This design was run with a modified .lib file in place of the original IHP SG13G2 PDK's. Gate delays, capacitances and power were changed (see the excerpt below), so these are not the results of the original IHP SG13G2. The PDK's .lef, .gds and wire RC files are unchanged.

### src/rtl/d7s_pkg.sv
// Shared constants for the three-digit seven-segment display controller.
// Segment codes are active-low, bit6..0 = g,f,e,d,c,b,a.
package d7s_pkg;

  localparam int DATA_W = 8;
  localparam int BCD_W  = 12;
  localparam int CNT_W  = 3;

  typedef logic [6:0] seg_t;

  localparam logic [1:0] ST_IDLE   = 2'd0;
  localparam logic [1:0] ST_SHIFT  = 2'd1;
  localparam logic [1:0] ST_COMMIT = 2'd2;

  localparam seg_t SEG_BLANK = 7'b1111111;
  localparam seg_t SEG_0     = 7'b1000000;
  localparam seg_t SEG_1     = 7'b1111001;
  localparam seg_t SEG_2     = 7'b0100100;
  localparam seg_t SEG_3     = 7'b0110000;
  localparam seg_t SEG_4     = 7'b0011001;
  localparam seg_t SEG_5     = 7'b0010010;
  localparam seg_t SEG_6     = 7'b0000010;
  localparam seg_t SEG_7     = 7'b1111000;
  localparam seg_t SEG_8     = 7'b0000000;
  localparam seg_t SEG_9     = 7'b0010000;

  // Double-dabble correction applied to a nibble before each left shift.
  function automatic logic [3:0] add3(input logic [3:0] nib);
    return (nib >= 4'd5) ? nib + 4'd3 : nib;
  endfunction

endpackage

### src/rtl/seg7_encode.sv
// Combinational BCD digit to active-low seven-segment code, with a blank override.
module seg7_encode
  import d7s_pkg::*;
(
  input  logic [3:0] digit,
  input  logic       blank,
  output seg_t       code
);

  always_comb begin
    code = SEG_BLANK;
    if (!blank) begin
      case (digit)
        4'd0:    code = SEG_0;
        4'd1:    code = SEG_1;
        4'd2:    code = SEG_2;
        4'd3:    code = SEG_3;
        4'd4:    code = SEG_4;
        4'd5:    code = SEG_5;
        4'd6:    code = SEG_6;
        4'd7:    code = SEG_7;
        4'd8:    code = SEG_8;
        4'd9:    code = SEG_9;
        default: code = SEG_BLANK;
      endcase
    end
  end

endmodule

### src/rtl/d7s_ctrl.sv
// Display controller: captures an 8-bit value, converts it to BCD one bit per
// cycle, commits three digit registers and scans them onto a shared segment bus.
module d7s_ctrl
  import d7s_pkg::*;
#(
  parameter int SCAN_DIV = 50000,
  parameter bit BLANK_LZ = 1'b1
) (
  input  logic              clk,
  input  logic              rst_n,
  input  logic              wr_en,
  input  logic [DATA_W-1:0] wr_data,
  output logic              busy,
  output logic              done,
  output logic [6:0]        Y0,
  output logic [6:0]        Y1,
  output logic [6:0]        Y2,
  output logic [6:0]        seg,
  output logic [2:0]        an
);

  localparam int SCAN_W = (SCAN_DIV > 2) ? $clog2(SCAN_DIV) : 1;
  localparam logic [SCAN_W-1:0] SCAN_LAST = SCAN_W'(SCAN_DIV - 1);

  logic [1:0]              state_q;
  logic [DATA_W-1:0]       shift_q;
  logic [BCD_W-1:0]        bcd_q;
  logic [CNT_W-1:0]        bitcnt_q;
  logic                    pend_q;
  logic [DATA_W-1:0]       pend_data_q;
  logic [BCD_W-1:0]        bcd_adj;
  logic [BCD_W+DATA_W-1:0] pair;
  logic                    hund_blank;
  logic                    tens_blank;
  seg_t                    enc0, enc1, enc2;
  logic [SCAN_W-1:0]       scan_cnt_q;
  logic [1:0]              scan_idx_q;

  always_comb begin
    bcd_adj    = {add3(bcd_q[11:8]), add3(bcd_q[7:4]), add3(bcd_q[3:0])};
    pair       = {bcd_adj, shift_q};
    hund_blank = BLANK_LZ && (bcd_q[11:8] == 4'd0);
    tens_blank = hund_blank && (bcd_q[7:4] == 4'd0);
  end

  seg7_encode u_enc0 (.digit(bcd_q[3:0]),  .blank(1'b0),       .code(enc0));
  seg7_encode u_enc1 (.digit(bcd_q[7:4]),  .blank(tens_blank), .code(enc1));
  seg7_encode u_enc2 (.digit(bcd_q[11:8]), .blank(hund_blank), .code(enc2));

  assign busy = (state_q != ST_IDLE);

  // A write landing on the COMMIT cycle with nothing pending is parked and
  // picked up from IDLE on the following cycle, so it is never lost.
  always_ff @(posedge clk or negedge rst_n) begin
    if (!rst_n) begin
      state_q     <= ST_IDLE;
      shift_q     <= '0;
      bcd_q       <= '0;
      bitcnt_q    <= '0;
      pend_q      <= 1'b0;
      pend_data_q <= '0;
      done        <= 1'b0;
      Y0          <= SEG_0;
      Y1          <= BLANK_LZ ? SEG_BLANK : SEG_0;
      Y2          <= BLANK_LZ ? SEG_BLANK : SEG_0;
    end else begin
      done <= 1'b0;
      case (state_q)
        ST_IDLE: begin
          if (wr_en || pend_q) begin
            shift_q  <= wr_en ? wr_data : pend_data_q;
            bcd_q    <= '0;
            bitcnt_q <= '0;
            pend_q   <= 1'b0;
            state_q  <= ST_SHIFT;
          end
        end
        ST_SHIFT: begin
          {bcd_q, shift_q} <= pair << 1;
          bitcnt_q         <= bitcnt_q + 3'd1;
          if (bitcnt_q == 3'd7) state_q <= ST_COMMIT;
          if (wr_en) begin
            pend_q      <= 1'b1;
            pend_data_q <= wr_data;
          end
        end
        ST_COMMIT: begin
          Y0   <= enc0;
          Y1   <= enc1;
          Y2   <= enc2;
          done <= 1'b1;
          if (pend_q) begin
            shift_q  <= pend_data_q;
            bcd_q    <= '0;
            bitcnt_q <= '0;
            pend_q   <= wr_en;
            state_q  <= ST_SHIFT;
          end else begin
            pend_q  <= wr_en;
            state_q <= ST_IDLE;
          end
          if (wr_en) pend_data_q <= wr_data;
        end
        default: state_q <= ST_IDLE;
      endcase
    end
  end

  always_ff @(posedge clk or negedge rst_n) begin
    if (!rst_n) begin
      scan_cnt_q <= '0;
      scan_idx_q <= 2'd0;
    end else if (scan_cnt_q == SCAN_LAST) begin
      scan_cnt_q <= '0;
      scan_idx_q <= (scan_idx_q == 2'd2) ? 2'd0 : scan_idx_q + 2'd1;
    end else begin
      scan_cnt_q <= scan_cnt_q + 1'b1;
    end
  end

  always_comb begin
    seg = Y0;
    an  = 3'b110;
    case (scan_idx_q)
      2'd1: begin seg = Y1; an = 3'b101; end
      2'd2: begin seg = Y2; an = 3'b011; end
      default: begin seg = Y0; an = 3'b110; end
    endcase
  end

endmodule

### config.mk
export PLATFORM = ihp-sg13g2
export DESIGN_NAME = d7s_ctrl
export DESIGN_NICKNAME = d
export VERILOG_FILES = /design/src/rtl/d7s_pkg.sv /design/src/rtl/seg7_encode.sv /design/src/rtl/d7s_ctrl.sv
export SDC_FILE = /design/constraint.sdc
export NUM_CORES = 1
export LEC_CHECK = 0
export BUFFER_PORTS_ARGS = -buffer_cell sg13g2_buf_4
export CAP_MARGIN = 15
export CORE_ASPECT_RATIO = 0.6
export CORE_MARGIN = 35
export CORE_UTILIZATION = 30
export CTS_CLUSTER_SIZE = 7
export DETAILED_ROUTE_END_ITERATION = 12
export GPL_TIMING_DRIVEN = 0
export LIB_FILES = /design/modified/sg13g2_stdcell_typ_1p20V_25C.lib
export MAX_ROUTING_LAYER = Metal4
export SKIP_LAST_GASP = 1
export SYNTH_ARGS = -nofsm -noshare
export SYNTH_HDL_FRONTEND = slang
export SYNTH_HIERARCHICAL = 1
export SYNTH_SLANG_ARGS = --single-unit
### constraint.sdc
create_clock -name clk -period 2 [get_ports clk]
set_clock_uncertainty 0.1 [all_clocks]
set_input_delay 0.3 -clock clk [delete_from_list [all_inputs] [get_ports clk]]
set_output_delay 0.3 -clock clk [all_outputs]
set_load 0.01 [all_outputs]
### ihp-sg13g2_excerpts/config.mk
# From ihp-sg13g2/config.mk (excerpt)
# A value set with ?= is a default, which the design's own settings replace.
export DONT_USE_CELLS += \
sg13g2_lgcp_1 \
sg13g2_sighold \
sg13g2_slgcp_1 \
sg13g2_dfrbp_2
export IO_PLACER_V ?= Metal2
export IO_PLACER_H ?= Metal3
export MIN_ROUTING_LAYER    ?= Metal2
export MAX_ROUTING_LAYER    ?= Metal5
### ihp-sg13g2_excerpts/tech.lef
# From ihp-sg13g2/lef/sg13g2_tech.lef (excerpt)
LAYER Metal2
  TYPE ROUTING ;
  DIRECTION VERTICAL ;
  PITCH 0.48 ;
  WIDTH 0.20 ;
END Metal2
LAYER Metal3
  TYPE ROUTING ;
  DIRECTION HORIZONTAL ;
  PITCH 0.42 ;
  WIDTH 0.20 ;
END Metal3
LAYER Metal4
  TYPE ROUTING ;
  DIRECTION VERTICAL ;
  PITCH 0.48 ;
  WIDTH 0.20 ;
END Metal4
LAYER Metal5
  TYPE ROUTING ;
  DIRECTION HORIZONTAL ;
  PITCH 0.42 ;
  WIDTH 0.20 ;
END Metal5
# From ihp-sg13g2/lef/sg13g2_stdcell.lef (excerpt)
SITE CoreSite
  CLASS CORE ;
  SIZE 0.48 BY 3.78 ;
END CoreSite
### ihp-sg13g2_excerpts/setRC.tcl
# From ihp-sg13g2/setRC.tcl (excerpt)
# Resistance in kohm and capacitance in pF, per um of wire. Final timing uses extracted values instead.
set_layer_rc -layer Metal2 -resistance 2.53519E-03 -capacitance 1.69121E-04
set_layer_rc -layer Metal3 -resistance 1.54329E-03 -capacitance 1.82832E-04
set_layer_rc -layer Metal4 -resistance 6.31424E-04 -capacitance 1.66454E-04
set_layer_rc -layer Metal5 -resistance 6.84051E-04 -capacitance 8.57431E-05
set_wire_rc -signal -resistance 2.07259E-03 -capacitance 1.73072E-04
set_wire_rc -clock -resistance 2.48603E-03 -capacitance 1.44812E-04
### ihp-sg13g2_excerpts/modified/cells.lib
/* Modified .lib (not the original IHP SG13G2 values) */
/* An excerpt, not the whole library; the values are the modified ones that the flow read. It holds,
   for a selection of cell families, the type with the most total area after synthesis of run 1.
   Some cells of the worst setup path after synthesis of run 1 are included. Some of that path's
   arcs have their delay table, with only the index points near the path's slews and loads. Where
   several tables fit an arc's edges, the slowest sets its delay; tables that set no delay on this
   path are left out. Further tables are examples, with their first few index points only. Other
   cells, attributes and tables are omitted. */
/* /design/modified/sg13g2_stdcell_typ_1p20V_25C.lib (modified) */
library (sg13g2_stdcell_typ_1p20V_25C) {
  delay_model : table_lookup;
  capacitive_load_unit (1,pf);
  leakage_power_unit : "1pW";
  time_unit : "1ns";
  voltage_unit : "1V";
  input_threshold_pct_fall : 50;
  input_threshold_pct_rise : 50;
  nom_voltage : 1.2;
  output_threshold_pct_fall : 50;
  output_threshold_pct_rise : 50;
  slew_lower_threshold_pct_fall : 20;
  slew_lower_threshold_pct_rise : 20;
  slew_upper_threshold_pct_fall : 80;
  slew_upper_threshold_pct_rise : 80;
  power_lut_template (POWER_7x7ds1) {
    variable_1 : input_transition_time;
    variable_2 : total_output_net_capacitance;
  }
  lu_table_template (TIMING_DELAY_7x7ds1) {
    variable_1 : input_net_transition;
    variable_2 : total_output_net_capacitance;
  }
  power_lut_template (passive_POWER_7x1ds1) {
    variable_1 : input_transition_time;
  }
  cell (sg13g2_a21oi_1) {
    area : 9.072;
    cell_leakage_power : 59.528;
    pin (Y) {
      direction : "output";
      function : "!((A1*A2)+B1)";
      timing () {
        related_pin : "A1";
        timing_sense : negative_unate;
        timing_type : combinational;
        cell_rise (TIMING_DELAY_7x7ds1) {
          index_1 ("0.0186, 0.0966, 0.174");
          index_2 ("0.001, 0.0234, 0.039");
          values ( \
            "0.0558231, 0.212657, 0.319796", \
            "0.0864509, 0.251283, 0.358927", \
            "0.103217, 0.283758, 0.392771" \
          );
        }
      }
    }
    pin (A1) {
      direction : "input";
      capacitance : 0.00301392;
      rise_capacitance : 0.00298592;
      fall_capacitance : 0.00304192;
    }
    pin (A2) {
      direction : "input";
      capacitance : 0.00304949;
      rise_capacitance : 0.00309582;
      fall_capacitance : 0.00300316;
    }
    pin (B1) {
      direction : "input";
      capacitance : 0.00287829;
      rise_capacitance : 0.0029488;
      fall_capacitance : 0.00280779;
    }
  }
  cell (sg13g2_and4_1) {
    area : 14.5152;
    cell_leakage_power : 113.932;
    pin (X) {
      direction : "output";
      function : "(A*B*C*D)";
      timing () {
        related_pin : "B";
        timing_sense : positive_unate;
        timing_type : combinational;
        cell_rise (TIMING_DELAY_7x7ds1) {
          index_1 ("0.0186, 0.0966");
          index_2 ("0.001, 0.0234");
          values ( \
            "0.173513, 0.286684", \
            "0.213583, 0.327141" \
          );
        }
      }
    }
    pin (A) {
      direction : "input";
      capacitance : 0.00189582;
      rise_capacitance : 0.00188512;
      fall_capacitance : 0.00190651;
    }
    pin (B) {
      direction : "input";
      capacitance : 0.00199663;
      rise_capacitance : 0.00202421;
      fall_capacitance : 0.00196905;
    }
    pin (C) {
      direction : "input";
      capacitance : 0.00199295;
      rise_capacitance : 0.00202798;
      fall_capacitance : 0.00195793;
    }
    pin (D) {
      direction : "input";
      capacitance : 0.00199932;
      rise_capacitance : 0.0020419;
      fall_capacitance : 0.00195674;
    }
  }
  cell (sg13g2_buf_1) {
    area : 7.2576;
    cell_leakage_power : 68.3965;
    pin (X) {
      direction : "output";
      function : "A";
    }
    pin (A) {
      direction : "input";
      capacitance : 0.0026708;
      rise_capacitance : 0.00270542;
      fall_capacitance : 0.00263618;
    }
  }
  cell (sg13g2_buf_4) {
    area : 14.5152;
    pin (X) {
      direction : "output";
      function : "A";
      timing () {
        related_pin : "A";
        timing_sense : positive_unate;
        timing_type : combinational;
        cell_rise (TIMING_DELAY_7x7ds1) {
          index_1 ("0.0186, 0.0966");
          index_2 ("0.001, 0.0936, 0.156");
          values ( \
            "0.0800749, 0.165513, 0.215258", \
            "0.127195, 0.21397, 0.263456" \
          );
        }
      }
    }
    pin (A) {
      direction : "input";
      capacitance : 0.00436854;
      rise_capacitance : 0.00455386;
      fall_capacitance : 0.00418323;
    }
  }
  cell (sg13g2_dfrbpq_1) {
    area : 48.9888;
    cell_leakage_power : 439.044;
    pin (Q) {
      direction : "output";
      function : "IQ";
      timing () {
        related_pin : "CLK";
        timing_sense : non_unate;
        timing_type : rising_edge;
        cell_rise (TIMING_DELAY_7x7ds1) {
          index_1 ("0.0186, 0.0966, 0.174");
          index_2 ("0.001, 0.0234, 0.039");
          values ( \
            "0.200079, 0.283592, 0.339036", \
            "0.24817, 0.332419, 0.388012", \
            "0.281027, 0.36512, 0.420699" \
          );
        }
      }
    }
    pin (CLK) {
      direction : "input";
      capacitance : 0.0026035;
      rise_capacitance : 0.00279119;
      fall_capacitance : 0.00238453;
      internal_power () {
        rise_power (passive_POWER_7x1ds1) {
          index_1 ("0.0186, 0.0966, 0.174");
          values ( \
            "0.010384, 0.0100209, 0.0100457" \
          );
        }
      }
    }
    pin (D) {
      direction : "input";
      capacitance : 0.00133444;
      rise_capacitance : 0.00132496;
      fall_capacitance : 0.00134394;
    }
    pin (RESET_B) {
      direction : "input";
      capacitance : 0.00478146;
      rise_capacitance : 0.00479079;
      fall_capacitance : 0.00477368;
    }
    ff (IQ,IQN) {
      clear : "RESET_B'";
      clocked_on : "CLK";
      next_state : "D";
    }
  }
  cell (sg13g2_inv_1) {
    area : 5.4432;
    cell_leakage_power : 52.2927;
    pin (Y) {
      direction : "output";
      function : "!(A)";
      timing () {
        related_pin : "A";
        timing_sense : negative_unate;
        timing_type : combinational;
        cell_rise (TIMING_DELAY_7x7ds1) {
          index_1 ("0.0186, 0.0966");
          index_2 ("0.001, 0.0234");
          values ( \
            "0.0203591, 0.0840479", \
            "0.0394351, 0.126105" \
          );
        }
      }
    }
    pin (A) {
      direction : "input";
      capacitance : 0.0026954;
      rise_capacitance : 0.00274405;
      fall_capacitance : 0.00264677;
    }
  }
  cell (sg13g2_mux2_1) {
    area : 18.144;
    cell_leakage_power : 160.12;
    pin (X) {
      direction : "output";
      function : "(!S*A0)+(S*A1)";
      timing () {
        related_pin : "A0";
        timing_sense : positive_unate;
        timing_type : combinational;
        cell_rise (TIMING_DELAY_7x7ds1) {
          index_1 ("0.0186, 0.0966, 0.174");
          index_2 ("0.001, 0.0234");
          values ( \
            "0.107312, 0.203237", \
            "0.155551, 0.251927", \
            "0.188377, 0.285966" \
          );
        }
      }
      internal_power () {
        related_pin : "S";
        rise_power (POWER_7x7ds1) {
          index_1 ("0.0186, 0.0966, 0.174");
          index_2 ("0.001, 0.0234, 0.039");
          values ( \
            "0.00535529, 0.00557985, 0.00559607", \
            "0.0053014, 0.00551457, 0.00554903", \
            "0.005283, 0.00545439, 0.00549073" \
          );
        }
      }
    }
    pin (A0) {
      direction : "input";
      capacitance : 0.00266933;
      rise_capacitance : 0.00271009;
      fall_capacitance : 0.00262856;
    }
    pin (A1) {
      direction : "input";
      capacitance : 0.00276923;
      rise_capacitance : 0.00280982;
      fall_capacitance : 0.00272863;
    }
    pin (S) {
      direction : "input";
      capacitance : 0.0048483;
      rise_capacitance : 0.00489273;
      fall_capacitance : 0.00480387;
    }
  }
  cell (sg13g2_nand2_1) {
    area : 7.2576;
    cell_leakage_power : 33.3107;
    pin (Y) {
      direction : "output";
      function : "!(A*B)";
    }
    pin (A) {
      direction : "input";
      capacitance : 0.00279935;
      rise_capacitance : 0.00283981;
      fall_capacitance : 0.00275889;
    }
    pin (B) {
      direction : "input";
      capacitance : 0.00288878;
      rise_capacitance : 0.00300315;
      fall_capacitance : 0.00277439;
    }
  }
  cell (sg13g2_nand4_1) {
    area : 10.8864;
    pin (Y) {
      direction : "output";
      function : "!(A*B*C*D)";
      timing () {
        related_pin : "C";
        timing_sense : negative_unate;
        timing_type : combinational;
        cell_fall (TIMING_DELAY_7x7ds1) {
          index_1 ("0.0186, 0.0966");
          index_2 ("0.001, 0.0234, 0.039");
          values ( \
            "0.124328, 0.403669, 0.596005", \
            "0.164599, 0.45075, 0.643741" \
          );
        }
      }
    }
    pin (A) {
      direction : "input";
      capacitance : 0.0027849;
      rise_capacitance : 0.0028154;
      fall_capacitance : 0.00275439;
    }
    pin (B) {
      direction : "input";
      capacitance : 0.00292003;
      rise_capacitance : 0.00301377;
      fall_capacitance : 0.00282628;
    }
    pin (C) {
      direction : "input";
      capacitance : 0.0029382;
      rise_capacitance : 0.00304427;
      fall_capacitance : 0.00283213;
    }
    pin (D) {
      direction : "input";
      capacitance : 0.00290936;
      rise_capacitance : 0.00302763;
      fall_capacitance : 0.0027911;
    }
  }
  cell (sg13g2_nor2_1) {
    area : 7.2576;
    cell_leakage_power : 44.7787;
    pin (Y) {
      direction : "output";
      function : "!(A+B)";
    }
    pin (A) {
      direction : "input";
      capacitance : 0.00304068;
      rise_capacitance : 0.00301218;
      fall_capacitance : 0.00306918;
    }
    pin (B) {
      direction : "input";
      capacitance : 0.00291906;
      rise_capacitance : 0.00299277;
      fall_capacitance : 0.00284534;
    }
  }
  cell (sg13g2_nor3_1) {
    area : 9.072;
    pin (Y) {
      direction : "output";
      function : "!(A+B+C)";
      timing () {
        related_pin : "C";
        timing_sense : negative_unate;
        timing_type : combinational;
        cell_rise (TIMING_DELAY_7x7ds1) {
          index_1 ("0.174, 0.3294");
          index_2 ("0.001, 0.0234");
          values ( \
            "0.106037, 0.347212", \
            "0.131373, 0.413007" \
          );
        }
      }
    }
    pin (A) {
      direction : "input";
      capacitance : 0.00301098;
      rise_capacitance : 0.00297013;
      fall_capacitance : 0.00305182;
    }
    pin (B) {
      direction : "input";
      capacitance : 0.00302226;
      rise_capacitance : 0.00301265;
      fall_capacitance : 0.00303188;
    }
    pin (C) {
      direction : "input";
      capacitance : 0.00289876;
      rise_capacitance : 0.00297618;
      fall_capacitance : 0.00282134;
    }
  }
  cell (sg13g2_o21ai_1) {
    area : 9.072;
    cell_leakage_power : 68.3856;
    pin (Y) {
      direction : "output";
      function : "!((A1+A2)*B1)";
      timing () {
        related_pin : "A1";
        timing_sense : negative_unate;
        timing_type : combinational;
        cell_rise (TIMING_DELAY_7x7ds1) {
          index_1 ("0.0186, 0.0966, 0.174");
          index_2 ("0.001, 0.0234, 0.039");
          values ( \
            "0.0795414, 0.266116, 0.393871", \
            "0.113464, 0.304678, 0.43277", \
            "0.135522, 0.33768, 0.466241" \
          );
        }
      }
      internal_power () {
        related_pin : "B1";
        rise_power (POWER_7x7ds1) {
          index_1 ("0.0186, 0.0966, 0.174");
          index_2 ("0.001, 0.0234");
          values ( \
            "0.000966638, 0.00125977", \
            "0.000879099, 0.00112505", \
            "0.000963732, 0.00104248" \
          );
        }
      }
    }
    pin (A1) {
      direction : "input";
      capacitance : 0.0034727;
      rise_capacitance : 0.00356811;
      fall_capacitance : 0.00337729;
    }
    pin (A2) {
      direction : "input";
      capacitance : 0.00344082;
      rise_capacitance : 0.00363337;
      fall_capacitance : 0.00324827;
    }
    pin (B1) {
      direction : "input";
      capacitance : 0.00330592;
      rise_capacitance : 0.00339861;
      fall_capacitance : 0.00321323;
    }
  }
  cell (sg13g2_or2_1) {
    area : 9.072;
    cell_leakage_power : 54.0006;
    pin (X) {
      direction : "output";
      function : "(A+B)";
      timing () {
        related_pin : "A";
        timing_sense : positive_unate;
        timing_type : combinational;
        cell_rise (TIMING_DELAY_7x7ds1) {
          index_1 ("0.0186, 0.0966");
          index_2 ("0.001, 0.0234, 0.039");
          values ( \
            "0.0980781, 0.212873, 0.288447", \
            "0.162743, 0.278449, 0.354114" \
          );
        }
      }
    }
    pin (A) {
      direction : "input";
      capacitance : 0.00219719;
      rise_capacitance : 0.00218878;
      fall_capacitance : 0.00220559;
    }
    pin (B) {
      direction : "input";
      capacitance : 0.00204444;
      rise_capacitance : 0.00209057;
      fall_capacitance : 0.00199829;
    }
  }
  cell (sg13g2_tielo) {
    area : 7.2576;
    cell_leakage_power : 37.0227;
    pin (L_LO) {
      direction : "output";
      function : "0";
    }
  }
  cell (sg13g2_xnor2_1) {
    area : 14.5152;
    cell_leakage_power : 149.971;
    pin (Y) {
      direction : "output";
      function : "!(A^B)";
    }
    pin (A) {
      direction : "input";
      capacitance : 0.00477852;
      rise_capacitance : 0.00480673;
      fall_capacitance : 0.00475031;
    }
    pin (B) {
      direction : "input";
      capacitance : 0.00432506;
      rise_capacitance : 0.00434317;
      fall_capacitance : 0.00430696;
    }
  }
  cell (sg13g2_xor2_1) {
    area : 14.5152;
    pin (X) {
      direction : "output";
      function : "(A^B)";
      timing () {
        related_pin : "B";
        timing_sense : positive_unate;
        timing_type : combinational;
        when : "!A";
        cell_rise (TIMING_DELAY_7x7ds1) {
          index_1 ("0.0966, 0.174");
          index_2 ("0.001, 0.0234");
          values ( \
            "0.0966202, 0.215521", \
            "0.115996, 0.234966" \
          );
        }
      }
    }
    pin (A) {
      direction : "input";
      capacitance : 0.00488348;
      rise_capacitance : 0.0049416;
      fall_capacitance : 0.00482535;
    }
    pin (B) {
      direction : "input";
      capacitance : 0.00436527;
      rise_capacitance : 0.00443425;
      fall_capacitance : 0.00429628;
    }
  }
}
Results with the modified .lib:
### After elaboration in Yosys (flattened, before gate mapping)

Memories as Yosys holds them, arrays and structs flattened. A register that Yosys moved wholly into a read port is not among the register bits.
Cells that the tools add are included.

* equality and inequality tests: 10
* shift operators: 0
* reduce and logical (&&, ||, !) cells: 12
* add/sub/neg operators: 6
* divide/modulo/power cells: 0
* order comparisons: 3
* multiply operators: 0
* muxes and demuxes: 27
* bitwise operators: 0

Operators with widths (number)
* $pmux 12 s3: 1
* $mux 12: 2
* $mux 8: 3
* $pmux 8 s3: 1
* $add 16x1->16 const B: 1
* $eq 16x16->1 const B: 1
* $mux 16: 1
* $mux 7: 2
* $pmux 7 s2: 1
* $ge 4x3->1 const B: 3
* $mux 3: 3
* $pmux 3 s3: 1
* $add 4x2->4 const B: 2
* $logic_not 4->1: 2
* $mux 4: 2
* $ne 2x2->1 const B: 4
* $mux 2: 3
* $pmux 2 s3: 1
* $pmux 3 s2: 1
* $reduce_and 3->1: 2
* $eq 2x1->1 const B: 2
* $eq 2x2->1 const B: 2
* $mux 1: 4
* $add 3x1->3 const B: 1
* 12 further kinds: 12

* memory bits (read-only): 336
* bits of input ports: 11
* word-level logic and storage cells: 72
* memory bits (writable): 0
* bits in latches: 0
* memories kept: 3
* flip-flop bits (word level): 67
* output and inout port bits: 33

Memory list
* (name not given): words 16, width 7, read ports 1, clocked after memory_dff 1, wr ports 0, RTL line seg7_encode.sv:13 `case (digit)`
* (name not given): words 16, width 7, read ports 1, clocked after memory_dff 0, wr ports 0, RTL line seg7_encode.sv:13
* (name not given): words 16, width 7, read ports 1, clocked after memory_dff 0, wr ports 0, RTL line seg7_encode.sv:13

### Depth between registers and ports, before layout

Gate-level depths: netlist of run 1.

* word-level depth: 3
* depth in mapped cells: 7
* gate-level depth less buffers: 6

### Hierarchy

The synthesis of run 1 kept the hierarchy.

By module, submodules not included
* d7s_ctrl: area an instance 6511.4 µm², instances 1, cells an instance 376
* seg7_encode (u_enc1 ...): area an instance 299.4 µm², instances 2, cells an instance 31
* seg7_encode (u_enc0): area an instance 359.3 µm², instances 1, cells an instance 35

### Worst setup path after synthesis of run 1

OpenSTA, ideal clock, no wires.

* path kind: reg-to-reg
* from: reg scan_cnt_q[1]
* to: reg scan_cnt_q[11]
* stages on the path, launching flop included: 6
* data required time: 1743 ps
* period minus slack after synthesis: 1462 ps
* slack: 538 ps
* data arrival time: 1205 ps
* setup time: 157 ps
* cells stage by stage: dfrbpq_1 -> and4_1 -> buf_4 -> nand4_1 -> nor3_1 -> xor2_1

* word-level cells in the longest chain between the ends: 2
* elaborated cells on any way between the ends: 3
* classes of those cells: add/sub: 1; eq/ne: 1; mux: 1

RTL lines
* start, declared: RTL line d7s_ctrl.sv:36 `logic [SCAN_W-1:0] scan_cnt_q;`
* start signal, assigned: RTL line d7s_ctrl.sv:117 `scan_cnt_q <= scan_cnt_q + 1'b1;`
* $add 16x1->16 / $eq 16x16->1 (equally long branches): RTL line d7s_ctrl.sv:117, d7s_ctrl.sv:113
* $mux 16 *: RTL line d7s_ctrl.sv:113 `end else if (scan_cnt_q == SCAN_LAST) begin`

Every way passes the cells marked *; elsewhere a longest branch is shown, timed or not.
A chain may end at the register's enable or synchronous reset.

### Worst setup path in the final report of run 1

* from: reg scan_idx_q[1]
* to: out seg[3]

* word-level cells in the longest chain between the ends: 2
* elaborated cells on any way between the ends: 3
* classes of those cells: eq/ne: 2; mux: 1

RTL lines
* start, declared: RTL line d7s_ctrl.sv:37 `logic [1:0] scan_idx_q;`
* start signal, assigned: RTL line d7s_ctrl.sv:115 `scan_idx_q <= (scan_idx_q == 2'd2) ? 2'd0 : scan_idx_q + 2'd1;`
* $eq 2x2->1 / $eq 2x1->1 (equally long branches): RTL line d7s_ctrl.sv:124 `case (scan_idx_q)`
* $pmux 7 s2 *: RTL line d7s_ctrl.sv:124
* end, declared: RTL line d7s_ctrl.sv:18 `output logic [6:0] seg,`

Marks and branches as above.

### Cells and area after synthesis of run 1, for the excerpt's cell types

Cells by type
* dfrbpq_1: number 74, area 3625.2 µm²
* o21ai_1: number 70, area 635.0 µm²
* mux2_1: number 28, area 508.0 µm²
* nand2_1: number 45, area 326.6 µm²
* nor2_1: number 40, area 290.3 µm²
* a21oi_1: number 28, area 254.0 µm²
* inv_1: number 42, area 228.6 µm²
* xnor2_1: number 12, area 174.2 µm²
* buf_1: number 14, area 101.6 µm²
* nor3_1: number 10, area 90.7 µm²
* xor2_1: number 6, area 87.1 µm²
* or2_1: number 6, area 54.4 µm²
* buf_4: number 3, area 43.5 µm²
* nand4_1: number 4, area 43.5 µm²
* and4_1: number 2, area 29.0 µm²
* tielo: number 1, area 7.3 µm²
* other types (17): number 88, area 970.2 µm²
* total: number 473, area 7469.4 µm²

### Slew, load and delay along the worst setup path after synthesis of run 1

OpenSTA, ideal clock, no wires.

* path kind: reg-to-reg
* clock arrival at the launching flip-flop: 0.0000 ns

Arcs
* dfrbpq_1: arc CLK->Q, edge in and out rise->rise, input slew 0.0000 ns, load 0.0155 pF, arc delay 0.2426 ns
* and4_1: arc B->X, edge in and out rise->rise, input slew 0.0932 ns, load 0.0046 pF, arc delay 0.2298 ns
* buf_4: arc A->X, edge in and out rise->rise, input slew 0.0622 ns, load 0.0203 pF, arc delay 0.1244 ns
* nand4_1: arc C->Y, edge in and out rise->fall, input slew 0.0442 ns, load 0.0156 pF, arc delay 0.3216 ns
* nor3_1: arc C->Y, edge in and out fall->rise, input slew 0.3283 ns, load 0.0044 pF, arc delay 0.1743 ns
* xor2_1: arc B->X, edge in and out rise->rise, input slew 0.1542 ns, load 0.0013 pF, arc delay 0.1128 ns

* data arrival time: 1.2054 ns
* data required time: 1.7433 ns
* slack: 0.5378 ns

Results with the modified .lib:
==> metrics.txt, run 1 <==
final wirelength=16400 um; FMAX=531 MHz; Mapped Cells=473; Tmin final=1.88 ns; area leader, netlist=dfrbpq_1; max cap viols=0; grt total ovfl=0; die footprint=52600 um2; die height=192 um; reg2reg start=state_q[0]; area share of the largest cell type after synthesis=48.5%; failing checks=max-fanout violations; critical path class=flop to primary output; IO buf count=43; CP startpoint kind=flop; Die Wd=274 um; Slew headroom=80.1%; commonest non-fill, non-tap cell in the layout=dfrbpq_1; largest net degree at the start of global routing=17; Fill cells=1480; Final Cycle Share=94.2%; Final nets=603; area grow syn2layout=25.1%; Worst Setup End Kind=primary output; vias in the first global route=3710; num ports=44; first-pass GRT wire length=25500 um; via count=3603; TritonCTS Buffers=17; gr usage total=5.78%; row cnt=31; placed wire-length estimate=12900 um; post-synthesis sequential area ratio=48.5%; CTS sink cnt=74; GR Layer Usage Metal4=0.0164%; Worst Max-Slew Pin Slew=0.498 ns; syn avg cell area=15.8 um2; reg-to-reg endpoint=shift_q[7]; max-fanout violation count=1; Worst EP required=1.60 ns; cell area after synthesis=7470 um2; Hold Crit Class=primary input to flop; CTS tree=done; layout cell share with drive strength beyond 1=14.9%; n_taps=0; Final ANT Viol Nets=0; worst setup path endpoint=seg[3]; H-tree levels=4; pwr/cell area=598 nW/um2; DP Area=8460 um2; 1st-pass router iterations=4; RSZ-0062 raised after global routing=false; worst setup margin=0.116 ns; Clock Tree Root=buf_8; final max-slew violation count=0; routability cong.=0.592; worst-skew pair later-pin latency=0.36 ns; final hold violation count=0; fin area=9350 um2; leading cell types in the layout, fill and taps excluded=74 x dfrbpq_1, 70 x o21ai_1, 58 x buf_1, 48 x buf_4, 47 x inv_1; Routed WL per cell=27.4 um; status=finished with violations; Metal3 Track Usage GR=6.52%; n_diodes=0; Placeable Area=23800 um2; Area contributors post-synth=dfrbpq_1 49%, o21ai_1 8.5%, mux2_1 6.8%, nand2_1 4.4%, nor2_1 3.9%; R2R cell count=9; worst setup path startpoint=scan_idx_q[1]; Synth Register Bits=74; Crit path arrival time=1.48 ns; initial antenna violation count=0; Yosys cell types=33; hold-fix buffers at CTS=0; vias per std cell=6.05; r2r setup slk=0.15 ns; DRC viols=0; GR Util Metal2=10.6%; P_leak=0.625 uW; Setup Viol. Count Final=0; Worst Path Max Fanout=8; Initial Util=31.3%; VDD IR max=6.94 mV; DR iter-0 viols=234; maximum clock path buffer count=2; layer with the highest usage=Metal2; Clock Pin Slew Worst Setup and Hold Paths=0.03 ns; pre-CTS WS=0.0388 ns; YS warnings=6
-- through the flow --
step / std cells / util (%) / setup TNS [ns] / hold WS, ns / power, uW
floorplan: 476 / - / 0 / 0.219 / 3690
global placement: 519 / 34.0 / 0 / 0.235 / 4280
detailed placement: 567 / 35.5 / 0 / 0.236 / 4420
CTS: 595 / 39.0 / -0.0297 / 0.0739 / 5620
global route: 596 / 39.2 / 0 / 0.0553 / 5940
finish: 596 / 39.2 / 0 / 0.0778 / 5590
-- timing repair --
action,4_1_cts,5_1_grt
cloned,0,0
gates resized for setup,3,14
setup buffers,5,2
endpoints found under the setup margin,7,28
pin swaps,0,2
-- worst min-delay path by stage --
stage                       start  depth (start not counted)        endpoint  slack [ns]
CTS                    wr_data[3]                          3      shift_q[3]        0.07
global placement    scan_cnt_q[3]                          1   scan_cnt_q[3]        0.23
floorplan           scan_cnt_q[3]                          1   scan_cnt_q[3]        0.22
global route           wr_data[7]                          2  pend_data_q[7]        0.06
detailed placement  scan_cnt_q[3]                          1   scan_cnt_q[3]        0.24
finish                 wr_data[3]                          3      shift_q[3]        0.08
-- sequential cells by signal (all words and copies together), names as in the netlist --
register / count
scan_cnt_q: 16
bcd_q: 12
pend_data_q: 8
shift_q: 8
Y0: 7
Y1: 7
Y2: 7
bitcnt_q: 3
scan_idx_q: 2
state_q: 2
done: 1
pend_q: 1
-- synthesized netlist by cell type (all sizes together) --
| cell type | number |
|---|---|
| dfrbpq | 74 |
| o21ai | 70 |
| nand2 | 45 |
| inv | 42 |
| nor2 | 42 |
| a21oi | 30 |
| mux2 | 28 |
| buf | 22 |
| nand2b | 18 |
| nand3 | 18 |
| a22oi | 14 |
| xnor2 | 12 |
| nor3 | 11 |
| nor2b | 9 |
| a21o | 6 |
| or2 | 6 |
| xor2 | 6 |
| and2 | 4 |
| nand4 | 4 |
| nor4 | 4 |
| nand3b | 3 |
| and3 | 2 |
| and4 | 2 |
| tielo | 1 |
-- kinds of logic after synthesis --
kind of cell | Yosys count | share of synthesized area (%)
flip-flops | 74 | 48.5
other | 1 | 0.0972
AO/OA/AOI/OAI | 120 | 15.3
buffers and inverters | 64 | 6.49
multiplexers | 28 | 6.80
XOR/XNOR | 18 | 3.50
AND/OR/NAND/NOR | 168 | 19.2
-- metal layers --
layer,up-vias,routed length (um)
Metal3,70,7190
Metal1,1910,-
Metal4,0,493
Metal5,-,0
Metal2,1623,8660
-- report_power, final --
part | internal (uW) | switching [uW]
Clock | 634 | 529
Sequential | 2470 | 257
Combinational | 564 | 1130
Total | 3670 | 1910
-- final cells by class --
class	count	area (um2)	area share [%]
tie cells	4	29.0	0.311
multi-input cells	334	3370	36.0
clock buffers	17	749	8.02
plain buffers	21	252	2.70
repair buffers	98	1060	11.4
clock inverters	6	32.7	0.349
inverters	42	230	2.47
flip-flops and latches	74	3630	38.8
-- critical path, stage by stage (launching register included) --
cell,delay [ns]
dfrbpq_1,0.28
buf_2,0.15
buf_4,0.15
mux2_1,0.25
mux2_1,0.18
buf_4,0.11
No activity file was read; power rests on OpenSTA's default activity.
==> run 2, diff against run 1 <==
==> constraint.sdc (replaced) <==
create_clock -name clk -period 1.6 [get_ports clk]
set_clock_uncertainty 0.1 [all_clocks]
set_input_delay 0.24 -clock clk [delete_from_list [all_inputs] [get_ports clk]]
set_output_delay 0.24 -clock clk [all_outputs]
set_load 0.01 [all_outputs]
Results with the modified .lib:
==> metrics.txt, run 2 (synthesized netlist as in run 1, its figures left out) <==
reg2reg start=state_q[0] (unchanged); commonest non-fill, non-tap cell in the layout=o21ai_1 (was dfrbpq_1); Final Cycle Share=108%; Placeable Area=23800 um2 (unchanged); placed wire-length estimate=12900 um (unchanged); TritonCTS Buffers=17 (unchanged); Clock Pin Slew Worst Setup and Hold Paths=0.03 ns (about the same); Worst path top cell family by delay=multiplexers (unchanged); R2R cell count=9 (unchanged); Final nets=621 (was 603); biggest regs=scan_cnt_q (16), bcd_q (12) (unchanged); failing checks=max-fanout violations, negative setup slack (was max-fanout violations); H-tree levels=4 (unchanged); min-delay src=wr_data[3] (unchanged); GR Util Metal2=10.6% (about the same); r2r setup slk=0.05 ns (was 0.15 ns); die footprint=52600 um2 (unchanged); first-pass GRT wire length=25700 um (was 25500 um); IO buf count=43 (unchanged); slowest cell on the critical path=dfrbpq_2 (was dfrbpq_1); row cnt=31 (unchanged); area grow syn2layout=31.6% (was 25.1%); maximum clock path buffer count=2 (unchanged); CTS tree=done (unchanged); crit-path most repeated cell=mux2_1; pre-CTS WS=-0.361 ns (was 0.0388 ns); vias in the first global route=3755 (was 3710); worst-skew pair later-pin latency=0.36 ns (about the same); Worst EP required=1.26 ns (was 1.60 ns); Initial Util=31.3% (unchanged); P_leak=0.614 uW (was 0.625 uW); Final ANT Viol Nets=0 (unchanged); FMAX=580 MHz; max reg flops=16 (unchanged); Hold Path Sink=shift_q[3] (unchanged); Metal2 Wirelength=9200 um (was 8660 um); largest net degree at the start of global routing=17 (unchanged); Hold Crit Class=primary input to flop (unchanged); CP startpoint kind=flop (unchanged); Worst Setup End Kind=primary output (unchanged); critical path class=flop to primary output (unchanged); Buf/Inv on CP=3 (unchanged); final max-slew violation count=0 (unchanged); VDD IR max=9.59 mV (was 6.94 mV); Crit path arrival time=1.38 ns (was 1.48 ns); n_diodes=0 (unchanged); WHS=0.0182 ns (was 0.0778 ns); routability cong.=0.592 (unchanged); die height=192 um (unchanged); Worst Path Max Fanout=8 (unchanged); via count=3772 (was 3603); DR iter-0 viols=241 (was 234); n_taps=0 (unchanged); reg-to-reg endpoint=shift_q[7] (unchanged); biggest cell delay along the critical path=0.29 ns (was 0.28 ns); gr usage total=5.82% (was 5.78%); Die Wd=274 um (unchanged); Slew headroom=82.4% (was 80.1%); Metal4 wire len=501 um (was 493 um); final wirelength=17100 um (was 16400 um); num ports=44 (unchanged); pwr/cell area=727 nW/um2 (was 598 nW/um2); Setup Viol. Count Final=7 (was 0); Metal3 Track Usage GR=6.61% (was 6.52%); WHS Path Cells=3 (unchanged); 1st-pass router iterations=4 (unchanged); Clock Tree Root=buf_8 (unchanged); worst setup path startpoint=scan_idx_q[1] (unchanged); RSZ-0062 raised after global routing=true (was false); worst setup margin=-0.124 ns (was 0.116 ns); layout cell share with drive strength beyond 1=21.5% (was 14.9%); GR Layer Usage Metal4=0.0164% (unchanged); Routed WL per cell=27.9 um (was 27.4 um); max cap viols=0 (unchanged); Most flops, register=scan_cnt_q (unchanged); DRC viols=0 (unchanged); final hold violation count=0 (unchanged); CTS sink cnt=74 (unchanged); Worst Max-Slew Pin Slew=0.440 ns (was 0.498 ns); status=finished with violations (unchanged); leading cell types in the layout, fill and taps excluded=70 x o21ai_1, 65 x dfrbpq_1, 52 x buf_4, 50 x buf_1, 46 x inv_1 (was 74 x dfrbpq_1, 70 x o21ai_1, 58 x buf_1, 48 x buf_4, 47 x inv_1); max-fanout violation count=1 (unchanged); vias per std cell=6.14 (was 6.05); initial antenna violation count=0 (unchanged); worst path cell trace=buf_8 -> buf_16 -> mux2_1 -> mux2_1 -> buf_4 (was buf_2 -> buf_4 -> mux2_1 -> mux2_1 -> buf_4); Pwr Total=7140 uW (was 5590 uW); layer with the highest usage=Metal2 (unchanged); grt total ovfl=0 (unchanged); WL Metal3=7400 um (was 7190 um); Tmin final=1.72 ns
-- run 2: cell types whose count changed in the layout (fill, tap and decap cells not counted), sizes merged --
| cell | previous run | this run |
|---|---|---|
| buf | 136 | 152 |
| dlygate4sd3 | 0 | 2 |
-- run 2: tightest hold or removal path, delay by kind of cell --
family | cells | cell delay, ns
buf+inv | 1 | 0.07
simple gates | 1 | 0.07
compound gates | 1 | 0.06
-- run 2: routing by layer --
metal   vias to the layer above  part of all wire [%]
Metal1                     1946                     -
Metal5                        -                     0
Metal2                     1725                    54
Metal3                      101                    43
Metal4                        0                   2.9
-- run 2: worst max-delay path by stage --
stage | depth (start not counted) | slack [ns] | endpoint
after detailed placement | 6 | -0.36 | shift_q[6]
after floorplan | 5 | 0.14 | scan_cnt_q[11]
after global placement | 5 | -0.10 | seg[6]
after CTS | 7 | -0.19 | seg[6]
final | 5 | -0.12 | seg[3]
after global routing | 5 | -0.19 | seg[3]
-- run 2: repair_timing --
item / 4_1_cts / 5_1_grt
endpoints found under the setup margin: 52 / 47
hold buffers: 0 / 2
gates resized for setup: 44 / 40
setup buffers: 16 / 12
pin swaps: 6 / 13
endpoints found under the hold margin: 0 / 2
-- run 2: per-stage QoR --
step / instance area, um2 / utilization [%] / std cells / TNS, ns
floorplan: 7490 / - / 476 / 0
global placement: 8120 / 34.0 / 519 / -0.873
detailed placement: 8460 / 35.5 / 567 / -10.08
CTS: 9510 / 39.9 / 603 / -0.977
global route: 9830 / 41.2 / 614 / -1.42
finish: 9830 / 41.2 / 614 / -0.705
-- run 2: report_power, final --
part           internal (uW)  total (uW)  switching (uW)
Combinational            780        2260            1480
Clock                    793        1460             665
Sequential              3100        3420             326
-- run 2: area by class of cell --
class / count / area [um2]
plain buffers: 21 / 323
clock buffers: 17 / 749
clock inverters: 6 / 32.7
fillers: 1444 / 14000
inverters: 42 / 232
multi-input cells: 334 / 3400
flip-flops and latches: 74 / 3640
tie cells: 4 / 29.0
repair buffers: 116 / 1420
==> run 3, diff against run 2 <==
--- a/config.mk
+++ b/config.mk
@@ -7,8 +7,7 @@
 export LEC_CHECK = 0
 export BUFFER_PORTS_ARGS = -buffer_cell sg13g2_buf_4
 export CAP_MARGIN = 15
-export CORE_ASPECT_RATIO = 0.6
-export CORE_MARGIN = 35
+export CORE_MARGIN = 18
 export CORE_UTILIZATION = 30
 export CTS_CLUSTER_SIZE = 7
 export DETAILED_ROUTE_END_ITERATION = 12
Results with the modified .lib:
==> metrics.txt, run 3 (synthesized netlist as in run 1, its figures left out) <==
FMAX=546 MHz (was 580 MHz); fin area=9790 um2 (was 9830 um2); Clock Pin Slew Worst Setup and Hold Paths=0.03 ns (about the same); largest net degree at the start of global routing=17 (unchanged); area grow syn2layout=31.1% (was 31.6%); IO buf count=43 (unchanged); VDD IR max=16.0 mV (was 9.59 mV); Worst Path Max Fanout=4 (was 8); biggest regs=scan_cnt_q (16), bcd_q (12) (unchanged); Buf/Inv on CP=11 (was 3); max-fanout violation count=1 (unchanged); die height=194 um (was 192 um); grt total ovfl=0 (unchanged); layout cell share with drive strength beyond 1=19.2% (was 21.5%); Worst path top cell family by delay=buffers and inverters (was multiplexers); CTS tree=done (unchanged); Slew headroom=84.6% (was 82.4%); pre-CTS WS=-0.287 ns (was -0.361 ns); Most flops, register=scan_cnt_q (unchanged); DR iter-0 viols=202 (was 241); worst setup margin=-0.230 ns (was -0.124 ns); r2r setup slk=-0.23 ns (was 0.05 ns); final core occ=40.1% (was 41.2%); Initial Util=30.6% (was 31.3%); Clock Tree Root=buf_8 (unchanged); Crit path arrival time=1.93 ns (was 1.38 ns); min-delay src=wr_data[1] (was wr_data[3]); vias in the first global route=3682 (was 3755); CTS sink cnt=74 (unchanged); Placeable Area=24400 um2 (was 23800 um2); Setup Viol. Count Final=9 (was 7); worst-skew pair later-pin latency=0.37 ns (was 0.36 ns); reg2reg start=scan_idx_q[1] (was state_q[0]); worst path cell trace=buf_2 -> buf_1 -> buf_1 -> buf_1 -> buf_1 -> buf_1 -> buf_1 -> buf_1 -> buf_1 -> buf_1 -> buf_1 -> nor2_1 -> nand3_1 -> o21ai_1 (was buf_8 -> buf_16 -> mux2_1 -> mux2_1 -> buf_4); num ports=44 (unchanged); reg-to-reg endpoint=scan_idx_q[0] (was shift_q[7]); routability cong.=0.598 (was 0.592); biggest cell delay along the critical path=0.27 ns (was 0.29 ns); Tmin final=1.83 ns (was 1.72 ns); Hold Crit Class=primary input to flop (unchanged); max reg flops=16 (unchanged); first-pass GRT wire length=23400 um (was 25700 um); leading cell types in the layout, fill and taps excluded=70 x o21ai_1, 70 x buf_1, 64 x dfrbpq_1, 47 x buf_4, 45 x inv_1 (was 70 x o21ai_1, 65 x dfrbpq_1, 52 x buf_4, 50 x buf_1, 46 x inv_1); placed wire-length estimate=11100 um (was 12900 um); CP startpoint kind=flop (unchanged); Worst Max-Slew Pin Slew=0.386 ns (was 0.440 ns); DP Area=8450 um2 (was 8460 um2); Worst EP required=1.70 ns (was 1.26 ns); n_diodes=0 (unchanged); final max-slew violation count=0 (unchanged); P_leak=0.636 uW (was 0.614 uW); slowest cell on the critical path=dfrbpq_2 (unchanged); vias per std cell=6.09 (was 6.14); maximum clock path buffer count=2 (unchanged); H-tree levels=4 (unchanged); DRC viols=0 (unchanged); WHS Path Cells=2 (was 3); final wirelength=15400 um (was 17100 um); 1st-pass router iterations=4 (unchanged); Final nets=631 (was 621); Final Cycle Share=114% (was 108%); RSZ-0062 raised after global routing=true (unchanged); WHS=0.0389 ns (was 0.0182 ns); TritonCTS Buffers=17 (unchanged); initial antenna violation count=0 (unchanged); Die Wd=194 um (was 274 um); row cnt=41 (was 31); Hold Path Sink=pend_data_q[1] (was shift_q[3]); Routed WL per cell=24.7 um (was 27.9 um); critical path class=flop to flop (was flop to primary output); R2R cell count=14 (was 9); Worst Setup End Kind=flop (was primary output); status=finished with violations (unchanged); gr usage total=7.48% (was 5.82%); failing checks=max-fanout violations, negative setup slack (unchanged); max cap viols=0 (unchanged); Final ANT Viol Nets=0 (unchanged); via count=3803 (was 3772); final hold violation count=0 (unchanged); crit-path most repeated cell=buf_1 (was mux2_1); die footprint=37600 um2 (was 52600 um2); n_taps=0 (unchanged); pwr/cell area=714 nW/um2 (was 727 nW/um2)
run 3: worst max path at each step:
| stage | startpoint | end | slack [ns] | depth (start not counted) |
|---|---|---|---|---|
| 3_3_place_gp | bcd_q[10] | Y1[6] | -0.07 | 6 |
| 2_1_floorplan | scan_cnt_q[1] | scan_cnt_q[11] | 0.14 | 5 |
| 4_1_cts | scan_idx_q[1] | seg[4] | -0.15 | 5 |
| 5_1_grt | scan_idx_q[1] | scan_idx_q[0] | -0.37 | 14 |
| 6_report | scan_idx_q[1] | scan_idx_q[0] | -0.23 | 14 |
| 3_5_place_dp | state_q[0] | shift_q[3] | -0.29 | 9 |
run 3: routing by layer:
metal / track usage, % / up-vias / share of wire, % / routed length, um
Metal1: - / 1956 / - / -
Metal2: 12.9 / 1742 / 51 / 7810
Metal3: 9.12 / 105 / 47 / 7200
Metal4: 0.0119 / 0 / 2.7 / 416
Metal5: - / - / 0 / 0
run 3: worst reg2reg max path: cells and delay by family (launching register included):
| kind | cells | stage delay [ns] |
|---|---|---|
| simple gates | 2 | 0.20 |
| flops | 1 | 0.27 |
| compound gates | 1 | 0.07 |
| buf+inv | 11 | 1.01 |
run 3: where the power goes:
part	switching (uW)	internal (uW)
logic	1360	735
registers	327	3100
clock network	668	794
total	2360	4630
run 3: cell type report:
class / instances / area (um2)
Buffer: 20 / 263
Clock buffer: 17 / 749
Clock inverter: 6 / 32.7
Fill cell: 1488 / 14600
Inverter: 42 / 234
Multi-Input combinational cell: 334 / 3400
Sequential cell: 74 / 3640
Tie cell: 4 / 29.0
Timing Repair Buffer: 127 / 1440
run 3: through the flow:
step / std cells / TNS (ns) / total power, uW
floorplan: 476 / 0 / 4610
global placement: 519 / -0.449 / 5260
detailed placement: 565 / -4.58 / 5460
CTS: 593 / -0.795 / 6970
global route: 624 / -2.09 / 7440
finish: 624 / -0.994 / 6990
run 3: repair_timing:
item,4_1_cts,5_1_grt
gates resized for setup,31,28
cloned,0,0
pin swaps,1,8
hold buffers,0,5
setup buffers,8,28
endpoints found under the hold margin,0,8
setup endpoints to repair,46,43
